===== src/rtl/rv64g_pkg.sv =====
// Shared rv64g issue-stage definitions: architectural register count and
// the lock tracker's block-state encoding.
package rv64g_pkg;

    localparam int unsigned NUM_REGS = 32;

    typedef enum logic {
        NORMAL  = 1'b0,
        BLOCKED = 1'b1
    } lock_state_e;

endpackage


===== src/rtl/reg_wr_counter.sv =====
// Outstanding-write counter for one destination register: one increment and
// a multi-port decrement per cycle, saturating at zero.
module reg_wr_counter #(
    parameter int unsigned CW = 2,
    parameter int unsigned DW = 2
) (
    input  logic          clk_i,
    input  logic          rst_i,
    input  logic          inc_i,
    input  logic [DW-1:0] dec_i,
    output logic          nonzero_o,
    output logic          full_o,
    output logic          underflow_o
);

    logic [CW-1:0] r_cnt;
    logic [CW:0]   w_sum;
    logic [CW:0]   w_dec;
    logic [CW-1:0] w_next;

    // Work one bit wider so an issue and a writeback in the same cycle net out
    // before the underflow test.
    always_comb begin
        w_sum       = {1'b0, r_cnt} + (CW+1)'(inc_i);
        w_dec       = (CW+1)'(dec_i);
        underflow_o = (w_sum < w_dec);
        w_next      = '0;
        if (!underflow_o) begin
            w_next = CW'(w_sum - w_dec);
        end
    end

    always_ff @(posedge clk_i) begin
        if (rst_i) begin
            r_cnt <= '0;
        end else begin
            r_cnt <= w_next;
        end
    end

    assign nonzero_o = (r_cnt != '0);
    assign full_o    = (r_cnt == '1);

endmodule


===== src/rtl/reg_lock_tracker.sv =====
// Register lock tracker: per-register outstanding-write counters feeding the
// lock vector, plus a global block state held from a blocking issue to unblock.
module reg_lock_tracker
    import rv64g_pkg::*;
#(
    parameter int unsigned NR = NUM_REGS,
    parameter int unsigned NW = 2,
    parameter int unsigned CW = 2
) (
    input  logic                     clk_i,
    input  logic                     rst_i,
    input  logic                     issue_valid_i,
    input  logic [$clog2(NR)-1:0]    issue_rd_i,
    input  logic                     issue_blocking_i,
    output logic                     issue_ready_o,
    input  logic [NW-1:0]            wb_valid_i,
    input  logic [NW*$clog2(NR)-1:0] wb_rd_i,
    input  logic                     unblock_i,
    output logic [NR-1:0]            locks_o,
    output logic                     wb_err_o
);

    localparam int unsigned RW = $clog2(NR);
    localparam int unsigned DW = $clog2(NW + 1);

    lock_state_e r_state;
    lock_state_e w_state_next;
    logic        r_wb_err;
    logic        w_accept;

    // x0 has no counter; its slots are simply absent from these vectors.
    logic [NR-1:1] w_inc;
    logic [NR-1:1] w_nonzero;
    logic [NR-1:1] w_full;
    logic [NR-1:1] w_underflow;
    logic [NR-1:0] w_full_all;
    logic [DW-1:0] w_dec [1:NR-1];

    assign w_full_all    = {w_full, 1'b0};
    assign issue_ready_o = (r_state == NORMAL) && ((issue_rd_i == '0) || !w_full_all[issue_rd_i]);
    assign w_accept      = issue_valid_i && issue_ready_o;

    always_comb begin
        for (int unsigned r = 1; r < NR; r++) begin
            w_inc[r] = w_accept && (issue_rd_i == RW'(r));
            w_dec[r] = '0;
            for (int unsigned p = 0; p < NW; p++) begin
                if (wb_valid_i[p] && (wb_rd_i[p*RW +: RW] == RW'(r))) begin
                    w_dec[r] = w_dec[r] + DW'(1);
                end
            end
        end
    end

    for (genvar g = 1; g < NR; g++) begin : g_cnt
        reg_wr_counter #(
            .CW (CW),
            .DW (DW)
        ) u_cnt (
            .clk_i       (clk_i),
            .rst_i       (rst_i),
            .inc_i       (w_inc[g]),
            .dec_i       (w_dec[g]),
            .nonzero_o   (w_nonzero[g]),
            .full_o      (w_full[g]),
            .underflow_o (w_underflow[g])
        );
    end

    always_comb begin
        w_state_next = r_state;
        case (r_state)
            NORMAL:  if (w_accept && issue_blocking_i) w_state_next = BLOCKED;
            BLOCKED: if (unblock_i) w_state_next = NORMAL;
            default: w_state_next = NORMAL;
        endcase
    end

    always_ff @(posedge clk_i) begin
        if (rst_i) begin
            r_state  <= NORMAL;
            r_wb_err <= 1'b0;
        end else begin
            r_state  <= w_state_next;
            r_wb_err <= |w_underflow;
        end
    end

    assign locks_o  = {w_nonzero, 1'b0} | {NR{r_state == BLOCKED}};
    assign wb_err_o = r_wb_err;

endmodule

===== config.mk =====
export PLATFORM = asap7
export DESIGN_NAME = reg_lock_tracker
export DESIGN_NICKNAME = d
export VERILOG_FILES = /design/src/rtl/rv64g_pkg.sv /design/src/rtl/reg_wr_counter.sv /design/src/rtl/reg_lock_tracker.sv
export SDC_FILE = /design/constraint.sdc
export NUM_CORES = 1
export LEC_CHECK = 0
export BUFFER_PORTS_ARGS = -buffer_cell BUFx4_ASAP7_75t_R
export CAP_MARGIN = 15
export CORE_MARGIN = 1
export CORE_UTILIZATION = 55
export CORNER = TC
export CTS_BUF_LIST = BUFx4_ASAP7_75t_R BUFx8_ASAP7_75t_R
export CTS_CLUSTER_DIAMETER = 20
export CTS_CLUSTER_SIZE = 14
export DETAILED_ROUTE_END_ITERATION = 16
export GPL_TIMING_DRIVEN = 1
export PLACE_DENSITY = 0.79
export SETUP_SLACK_MARGIN = 40.0
export SYNTH_ARGS = -nofsm -noshare
export SYNTH_HDL_FRONTEND = slang
export SYNTH_SLANG_ARGS = --single-unit
export TNS_END_PERCENT = 5

===== constraint.sdc =====
# times in ps, capacitances in fF
create_clock -name clk_i -period 500 [get_ports clk_i]
set_clock_uncertainty 5 [all_clocks]
set_input_delay 50 -clock clk_i [delete_from_list [all_inputs] [get_ports clk_i]]
set_output_delay 50 -clock clk_i [all_outputs]
set_load 10 [all_outputs]

=== After elaboration in Yosys (flattened, before gate mapping) ===
Index checks and enable logic that the tools add are counted.

* Bitwise operators: 2
* Mux-type cells: 67
* Equal/unequal tests: 124
* Reductions and logical operators: 162
* $add $sub $neg: 93
* $lt $le $gt $ge: 32

{| class="wikitable"
|+ Operators with widths
! kind !! number
|-
| $eq 5x5->1 const B || 48
|-
| $eq 5x4->1 const B || 24
|-
| $logic_and 1x1->1 || 96
|-
| $add 2x1->3 || 31
|-
| $lt 3x2->1 || 31
|-
| $add 2x1->2 const B || 31
|-
| $eq 2x2->1 const B || 31
|-
| $mux 2 || 31
|-
| $reduce_bool 2->1 || 31
|-
| $reduce_or 2->1 || 31
|-
| $sub 2x2->2 || 31
|-
| $eq 5x3->1 const B || 12
|-
| $mux 1 || 34
|-
| $or 32x32->32 || 1
|-
| $reduce_or 31->1 || 1
|-
| $eq 5x2->1 const B || 6
|-
| $eq 5x1->1 const B || 3
|-
| $lt 5x6->1 const B || 1
|-
| $bmux 1 s5 || 1
|-
| $logic_not 5->1 || 1
|-
| $pmux 1 s2 || 1
|-
| $logic_not 1->1 || 1
|-
| $logic_or 1x1->1 || 1
|-
| $not 1->1 || 1
|}

* Logic and storage cells: 513
* Input port bits: 22
* Register bits after elaboration: 64
* Output and inout port bits: 34

=== Logic depth before layout (Yosys ltp) ===
Gate-level depths: netlist (run 1).

* Word-level depth: 11
* Mapped depth: 15
* Depth with buffers taken out: 12

=== Hierarchy ===
From an unflattened synthesis (run 1), not the netlist that was laid out.

* Cell total of the unflattened synthesis: 1072
* Area total of the unflattened synthesis: 117.150 um2

{| class="wikitable"
|+ By module, submodules not included
! module !! area an instance (um2) !! cells an instance !! times used !! sequential area each (um2)
|-
| reg_wr_counter || 2.668 || 23 || 31 || 0.583
|-
| reg_lock_tracker || 34.438 || 359 || 1 || 0.583
|}

=== Worst setup path after synthesis (run 1) ===
No wires, ideal clock.

* Kind: input-to-reg
* From: input issue_rd_i[1]
* To: register r_wb_err, in the netlist wb_err_o
* Arrival time: 505.7 ps
* Setup time: 5.7 ps
* Data required time: 489.3 ps
* Slack: -16.3 ps
* Stages on the path: 15
* Path through: BUFx3 > OA211x2 > AO21x1 > OA31x2 > OR5x1 > BUFx6f > NAND2x2 > BUFx6f > OR3x1 > AO21x1 > FAx1 > OR4x1 > OR5x1 > OR5x1 > OA21x2

* Cells in the longest elaborated chain, start to end: 10
* Elaborated cells on any way between the ends: 132
* Classes of those cells: 31 x add/sub; 31 x order compare; 31 x eq/ne; 2 x mux; 37 x reduce/logical

{| class="wikitable"
|+ RTL lines
! element !! RTL line !! text
|-
| start: declaration || reg_lock_tracker.sv:13 || <nowiki>input logic [$clog2(NR)-1:0] issue_rd_i,</nowiki>
|-
| $bmux 1 s5 || reg_lock_tracker.sv:40 || <nowiki>assign issue_ready_o = (r_state == NORMAL) && ((issue_rd_i == '0) || !w_full_all[issue_rd_i]);</nowiki>
|-
| $mux 1 (implied by the code) || reg_lock_tracker.sv:40 ||
|-
| $logic_not 1->1 || reg_lock_tracker.sv:40 ||
|-
| $logic_or 1x1->1 || reg_lock_tracker.sv:40 ||
|-
| $logic_and 1x1->1 || reg_lock_tracker.sv:40 ||
|-
| $logic_and 1x1->1 || reg_lock_tracker.sv:41 || <nowiki>assign w_accept = issue_valid_i && issue_ready_o;</nowiki>
|-
| $logic_and 1x1->1 || reg_lock_tracker.sv:45 || <nowiki>w_inc[r] = w_accept && (issue_rd_i == RW'(r));</nowiki>
|-
| $add 2x1->3 || reg_wr_counter.sv:24 || <nowiki>w_sum = {1'b0, r_cnt} + (CW+1)'(inc_i);</nowiki>
|-
| $lt 3x2->1 || reg_wr_counter.sv:26 || <nowiki>underflow_o = (w_sum < w_dec);</nowiki>
|-
| $reduce_or 31->1 (*) || reg_lock_tracker.sv:85 || <nowiki>r_wb_err <= |w_underflow;</nowiki>
|-
| end signal: assignment || reg_lock_tracker.sv:85 ||
|-
| end: declaration || reg_lock_tracker.sv:28 || <nowiki>logic r_wb_err;</nowiki>
|}

Every way passes the cells marked *; elsewhere a longest branch is shown, timed or not. The select of a mux whose other input is x is not followed.
A chain may end at the register's enable or synchronous reset.

=== Worst setup path in the final report (run 1) ===
* From: register g_cnt[26].u_cnt.r_cnt[1]
* To: register r_wb_err, in the netlist wb_err_o

* Cells in the longest elaborated chain, start to end: 11
* Elaborated cells on any way between the ends: 101
* Classes of those cells: 31 x add/sub; 31 x order compare; 1 x eq/ne; 2 x mux; 36 x reduce/logical

{| class="wikitable"
|+ RTL lines
! element !! RTL line !! text
|-
| start: declaration || reg_wr_counter.sv:16 || <nowiki>logic [CW-1:0] r_cnt;</nowiki>
|-
| start signal: assignment || reg_wr_counter.sv:37 || <nowiki>r_cnt <= w_next;</nowiki>
|-
| $eq 2x2->1 || reg_wr_counter.sv:42 || <nowiki>assign full_o = (r_cnt == '1);</nowiki>
|-
| $bmux 1 s5 || reg_lock_tracker.sv:40 ||
|-
| $mux 1 (implied by the code) || reg_lock_tracker.sv:40 ||
|-
| $logic_not 1->1 || reg_lock_tracker.sv:40 ||
|-
| $logic_or 1x1->1 || reg_lock_tracker.sv:40 ||
|-
| $logic_and 1x1->1 || reg_lock_tracker.sv:40 ||
|-
| $logic_and 1x1->1 || reg_lock_tracker.sv:41 ||
|-
| $logic_and 1x1->1 || reg_lock_tracker.sv:45 ||
|-
| $add 2x1->3 || reg_wr_counter.sv:24 ||
|-
| $lt 3x2->1 || reg_wr_counter.sv:26 ||
|-
| $reduce_or 31->1 (*) || reg_lock_tracker.sv:85 ||
|}

Marks and branches as above.

==> flow_metrics.env, run 1 <==
export IMPL_hold_path_endpoint="r_state"
export IMPL_cts_path_max_buffers=2
export IMPL_start_kind="flop"
export IMPL_intPower_w=0.000293
export IMPL_r2r_start="g_cnt[26].u_cnt.r_cnt[1]"
export IMPL_r2r_cells=14
export IMPL_yosysUniqueCellTypes=34
export IMPL_critical_path_arrival_ps=547
export IMPL_wl_m2_um=841
export IMPL_grt_pass1_wl_um=4020
export IMPL_start_util_pct=55.7
export IMPL_mostFrequentLayoutCells="INVx1 (138), BUFx3 (128), AND3x1 (81)"
export IMPL_totalWireLength_um=2620
export IMPL_hold_path_class="input pin to flop"
export IMPL_firstDrtPassIters=4
export IMPL_synth_comb_area_leader="simple AND/OR/NAND/NOR gates"
export IMPL_hold_depth=4
export IMPL_outcome="finished, final reports clean"
export IMPL_crit_fanout=4
export IMPL_grt_max_degree=50
export IMPL_crit_path_end_kind="flop"
export IMPL_slew_headroom_pct=34.2
export IMPL_wire_per_inst_um=2.31
export IMPL_synthCells=882
export IMPL_postPlaceCellArea_sq_um=113
export IMPL_grt_usage_pct=13.9
export IMPL_io_buffers=55
export IMPL_post_route_util_pct=66.7
export IMPL_peakVddDrop_v=0.00143
export IMPL_final_cells=1137
export IMPL_drc_errors=0
export IMPL_place_inst=1100
export IMPL_power_share_clock_pct=26.7
export IMPL_coreArea_sq_um=176
export IMPL_insertion_delay_ps=65
export IMPL_netlist_area_sq_um=98.3
export IMPL_cts_root_buf="BUFx4"
export IMPL_synthesis_nets=935
export IMPL_holdWs_ps=22.2
export IMPL_place_gp_congestion=0.634
export IMPL_syn_area_per_cell_sq_um=0.111
export IMPL_worstMarginPinSlew_ps=210
export IMPL_ys_seq_area_share_pct=19.0
export IMPL_pin_count=56
export IMPL_swShare_pct=35.8
export IMPL_fillCellCount=936
export IMPL_critPathMaxStageDelay_ps=63
export IMPL_fmax_mhz=2030
export IMPL_criticalPathCategory="flop to flop"
export IMPL_hold_viol_final=0
export IMPL_nets=1087
export IMPL_dr_total_vias=8563
export IMPL_reg2reg_slack_ps=8
export IMPL_yosys_area_share_simple_pct=37.6
export IMPL_path_clk_slew_ps=22
export IMPL_synth_seq_cells=64
export IMPL_cts_num_sinks=64
export IMPL_drive_gt1_share_pct=39.8
export IMPL_p_switching_w=0.000164
export IMPL_overflow=0
export IMPL_rsz0062_at_grt="yes"
export IMPL_setup_viol=0
export IMPL_power_share_sequential_pct=35.6
export IMPL_worstHoldStart="unblock_i"
export IMPL_final_area_sq_um=118
export IMPL_postCtsHoldBufs=0
export IMPL_drt_iter0_drc=181
export IMPL_die_w_um=15.4
export IMPL_layout_commonest_cell="INVx1"
export IMPL_antennaDiodeCount=0
export IMPL_area_growth_pct=19.6
export IMPL_p_per_area_nw_per_um2=3890
export IMPL_path_cells="BUFx3, OR2x2, AND5x1, OR4x1, OR5x1, BUFx6f, AND5x2, BUFx3, AO21x1, AO21x1, FAx1, OR4x1, OR5x1, OA21x2"
export IMPL_critical_path_required_ps=555
export IMPL_rows=49
export IMPL_power_leakage_nw=128
export IMPL_dp_hpwl_um=2050
export IMPL_htreeDepth=3
export IMPL_synth_compound_area_share_pct=14.4
export IMPL_slew_violations=0
export IMPL_cp_slowest_cell="DFFHQNx1"
export IMPL_die_area_sq_um=236
export IMPL_dieHeight_um=15.4
export IMPL_synth_fa_ha_area_share_pct=6.43
export IMPL_vias_per_cell=7.53
export IMPL_synth_xor_area_share_pct=12.5
export IMPL_grt_pass1_vias=7648
export IMPL_cts_tree="built"
export IMPL_combinationalPowerShare_pct=37.7
export IMPL_ant_nets=0
export IMPL_wl_m3_um=1300
export IMPL_finalCritPeriodShare_pct=98.4
export IMPL_period_needed_ps=492
export IMPL_cap_violations=0
export IMPL_cts_buffers=9
export IMPL_wl_m4_um=435
export IMPL_ys_warn_count=1
export IMPL_rr_endpoint="wb_err_o"
==> through the flow <==
| stage | total power [W] | setup WS [ps] | TNS (ps) |
|---|---|---|---|
| floorplan | 0.000294 | -1.70 | -1.70 |
| global placement | 0.000336 | -22.5 | -52.5 |
| detailed placement | 0.000336 | -26.6 | -84.2 |
| CTS | 0.000454 | 18.4 | 0 |
| global route | 0.000466 | 1.63 | 0 |
| finish | 0.000457 | 7.78 | 0 |
==> synth_stat cells, drive strengths merged <==
cell type  count  area, sq um
AND2          56         4.90
AND3          82         7.19
AND4          32         3.28
AND5          14         1.98
AO21          48         4.20
AO32           1        0.117
AOI21         19         2.22
AOI211         3        0.525
BUF           50         3.94
DFFHQN        64         18.7
FA            31         6.33
INV          138         6.04
NAND2         62         5.48
NAND3          4        0.642
NOR2           8        0.700
NOR3           3        0.481
OA21          11         1.12
OA211         34         3.97
OA31           1        0.219
OAI21         15         1.75
OR2           29         2.54
OR3           58         5.07
OR4           24         2.45
OR5           19         2.22
XNOR2         72         11.7
XOR2           4        0.642
==> final cells by class <==
class	count	area, sq um	share of cell area [%]
Multi-Input combinational cell	630	70.2	59.7
Tap cell	98	2.86	2.43
Clock buffer	14	1.72	1.46
Sequential cell	64	18.7	15.9
Inverter	138	6.04	5.13
Clock inverter	2	0.131	0.112
Timing Repair Buffer	191	17.9	15.3
==> metal layers <==
layer | global-route usage [%] | part of all wire, % | vias to the layer above
M6 | 0 | 0 | 0
M3 | 28.3 | 49 | 762
M7 | 0 | 0 | -
M4 | 4.02 | 17 | 62
M2 | 32.3 | 32 | 4520
M5 | 2.43 | 1.8 | 0
M1 | - | - | 3219
==> how the worst max path moves through the flow <==
stage,from,to,slack [ps]
2_1_floorplan,g_cnt[12].u_cnt.r_cnt[0],wb_err_o,-2
3_3_place_gp,issue_rd_i[0],wb_err_o,-22
3_5_place_dp,issue_rd_i[0],wb_err_o,-27
4_1_cts,g_cnt[26].u_cnt.r_cnt[1],wb_err_o,18
5_1_grt,g_cnt[26].u_cnt.r_cnt[1],wb_err_o,2
6_report,g_cnt[26].u_cnt.r_cnt[1],wb_err_o,8
==> worst max-delay path: cells and delay by family (launching register included) <==
kind            cells  cell delay, ps
flops               1              63
compound gates      3              67
fa+ha+maj           1              31
simple gates        7             250
buf+inv             3              69
==> power groups by stage <==
| stage | Combinational (W) | Sequential (W) | Clock (W) |
|---|---|---|---|
| CTS | 0.000171 | 0.000163 | 0.000121 |
| global route | 0.000178 | 0.000163 | 0.000125 |
| detailed placement | 0.000167 | 0.000170 | 0 |
| finish | 0.000172 | 0.000163 | 0.000122 |
| global placement | 0.000166 | 0.000170 | 0 |
| floorplan | 0.000123 | 0.000171 | 0 |
==> logic make-up (layout without fill, tap and decap cells) <==
logic type | after synthesis | count (layout)
simple gates | 391 | 391
buf+inv | 188 | 345
compound gates | 132 | 132
xor+xnor | 76 | 76
flops | 64 | 64
fa+ha+maj | 31 | 31
==> what timing repair did <==
item                       4_1_cts  5_1_grt
pin swaps                       23        6
cloned                           0        0
setup buffers                   19        2
setup endpoints to repair       12       28
gates resized for setup          3        4
==> flip-flops by register name (all words and copies together) (netlist names) <==
register,flops
wb_err_o,1
r_state,1
g_cnt.u_cnt.r_cnt,62
Power figures use the tool's default switching activity.
==> inputs of run 2 (changes only) <==
CORE_ASPECT_RATIO = 2   (was unset)
==> run 2 against run 1 <==
Net effect: cell area is essentially flat; core utilization is 0.56 points higher; die area increased by 1.4%; register-to-register slack hardly changed; count of clock-buffer cells in the layout down 3; first-iteration DRC count grew 18%; critical path type unchanged.
==> flow_metrics.env, run 2 (synthesis gave the netlist of run 1 again) <==
export IMPL_outcome="finished, final reports clean"
export IMPL_path_cells="OR3x1, OA211x2, OA21x2, OR5x1, NAND2x2, OR5x1, AO21x1, FAx1, OR4x1, OR5x1, OR3x1, OA21x2"
export IMPL_cts_buffers=9
export IMPL_cp_slowest_cell="OR5x1"
export IMPL_p_per_area_nw_per_um2=3790
export IMPL_critPathMaxStageDelay_ps=66
export IMPL_area_growth_pct=19.6
export IMPL_dieHeight_um=20.9
export IMPL_slew_violations=0
export IMPL_cpLargestDelayFamily="simple AND/OR/NAND/NOR gates"
export IMPL_overflow=0
export IMPL_drc_errors=0
export IMPL_io_buffers=55
export IMPL_pin_count=56
export IMPL_firstDrtPassIters=4
export IMPL_final_cells=1174
export IMPL_largest_reg_flops=62
export IMPL_crit_path_end_kind="flop"
export IMPL_crit_fanout=5
export IMPL_worst_path_buf_inv=0
export IMPL_cap_violations=0
export IMPL_die_w_um=11.5
export IMPL_cp_depth=12
export IMPL_worstMarginPinSlew_ps=228
export IMPL_regMostFlops="g_cnt.u_cnt.r_cnt"
export IMPL_cts_tree="built"
export IMPL_finalCritPeriodShare_pct=98.6
export IMPL_htreeDepth=3
export IMPL_hold_path_class="input pin to flop"
export IMPL_ant_nets=0
export IMPL_drive_gt1_share_pct=39.4
export IMPL_slew_headroom_pct=28.7
export IMPL_totalWireLength_um=2820
export IMPL_r2r_cells=12
export IMPL_r2r_start="g_cnt[14].u_cnt.r_cnt[1]"
export IMPL_grt_busiest_layer="M3"
export IMPL_critical_path_arrival_ps=549
export IMPL_peakVddDrop_v=0.00146
export IMPL_setup_viol=0
export IMPL_vias_per_cell=7.32
export IMPL_path_clk_slew_ps=26
export IMPL_use_m4_pct=2.37
export IMPL_place_inst=1152
export IMPL_die_area_sq_um=240
export IMPL_postCtsHoldBufs=0
export IMPL_dr_total_vias=8594
export IMPL_critical_path_required_ps=556
export IMPL_coreArea_sq_um=175
export IMPL_crit_top_cell="OR5x1"
export IMPL_place_gp_congestion=0.669
export IMPL_criticalPathCategory="flop to flop"
export IMPL_crit_path_start="g_cnt[14].u_cnt.r_cnt[1]"
export IMPL_cts_num_sinks=64
export IMPL_period_needed_ps=493
export IMPL_drt_iter0_drc=213
export IMPL_rsz0062_at_grt="yes"
export IMPL_start_util_pct=56.2
export IMPL_worstHoldStart="unblock_i"
export IMPL_grt_pass1_wl_um=4200
export IMPL_start_kind="flop"
export IMPL_antennaDiodeCount=0
export IMPL_dp_hpwl_um=2320
export IMPL_wire_per_inst_um=2.40
export IMPL_grtUsagem3_pct=34.2
export IMPL_rows=69
export IMPL_grt_max_degree=36
export IMPL_grt_pass1_vias=8070
export IMPL_cts_root_buf="BUFx4"
export IMPL_cts_path_max_buffers=2
export IMPL_hold_depth=4
export IMPL_holdWs_ps=22.1
export IMPL_fillCellCount=1029
export IMPL_nets=1084
export IMPL_hold_viol_final=0
export IMPL_mostFrequentLayoutCells="INVx1 (138), BUFx3 (127), AND3x1 (81)"
export IMPL_grt_usage_pct=14.3
export IMPL_fmax_mhz=2030
export IMPL_layout_commonest_cell="INVx1"
export IMPL_insertion_delay_ps=67
export IMPL_use_m2_pct=23.3
export IMPL_power_leakage_nw=126
==> run 2: changes by cell type in the layout (fill, tap and decap cells not counted) <==
cell	before	now
AND5x1	9	12
AND5x2	5	2
BUFx6f	7	5
BUFx8	4	2
INVx4	0	2
AND4x1	31	30
AND4x2	1	2
BUFx3	128	127
BUFx4	65	64
INVx2	1	2
OR5x1	18	19
OR5x2	1	0
==> run 2: layer usage <==
metal / up-vias / share of wire, % / wire [um]
M7: - / 0 / 0
M6: 0 / 0 / 0
M5: 0 / 9.2 / 260
M4: 133 / 8.7 / 246
M3: 628 / 56 / 1590
M2: 4624 / 26 / 721
M1: 3209 / - / -
==> run 2: metrics by stage <==
step	instance area [sq um]	TNS (ps)	worst slack (ps)	total power (W)	util, %
after floorplan	98.4	-1.70	-1.70	0.000294	-
after global placement	115	-106	-35.7	0.000338	66.0
after detailed placement	115	-156	-39.8	0.000340	66.0
after CTS	118	0	17.9	0.000445	67.2
after global routing	118	0	3.55	0.000456	67.2
final	118	0	7.10	0.000446	67.2
==> run 2: final timing paths <==
path                                                  to  slack, ps
worst min register to register  g_cnt[15].u_cnt.r_cnt[1]         92
worst max register to register                  wb_err_o          7
worst max-delay path                            wb_err_o          7
worst min-delay path                             r_state         22
==> run 2: area by class of cell <==
| class | count | area [sq um] | area share (%) |
|---|---|---|---|
| inverters | 138 | 6.04 | 5.13 |
| repair buffers | 188 | 17.6 | 14.9 |
| clock inverters | 5 | 0.365 | 0.310 |
| flip-flops and latches | 64 | 18.7 | 15.9 |
| clock buffers | 11 | 1.27 | 1.08 |
| multi-input cells | 630 | 69.7 | 59.3 |
| well taps | 138 | 4.02 | 3.42 |
==> run 2: power breakdown <==
| group | total (W) | switching [W] | internal (W) | leakage, nW |
|---|---|---|---|---|
| registers | 0.000163 | 0.00000452 | 0.000159 | 14.1 |
| clock network | 0.000110 | 0.0000607 | 0.0000492 | 1.94 |
| logic | 0.000172 | 0.000102 | 0.0000704 | 110 |
==> run 2: timing repair <==
item,4_1_cts,5_1_grt
pin swaps,15,5
gates resized for setup,2,0
setup buffers,6,0
endpoints found under the setup margin,18,31
==> run 2: tightest hold or removal path, stage by stage <==
cell    delay [ps]
BUFx4           19
INVx1            6
AO32x1          17
AND2x2          18
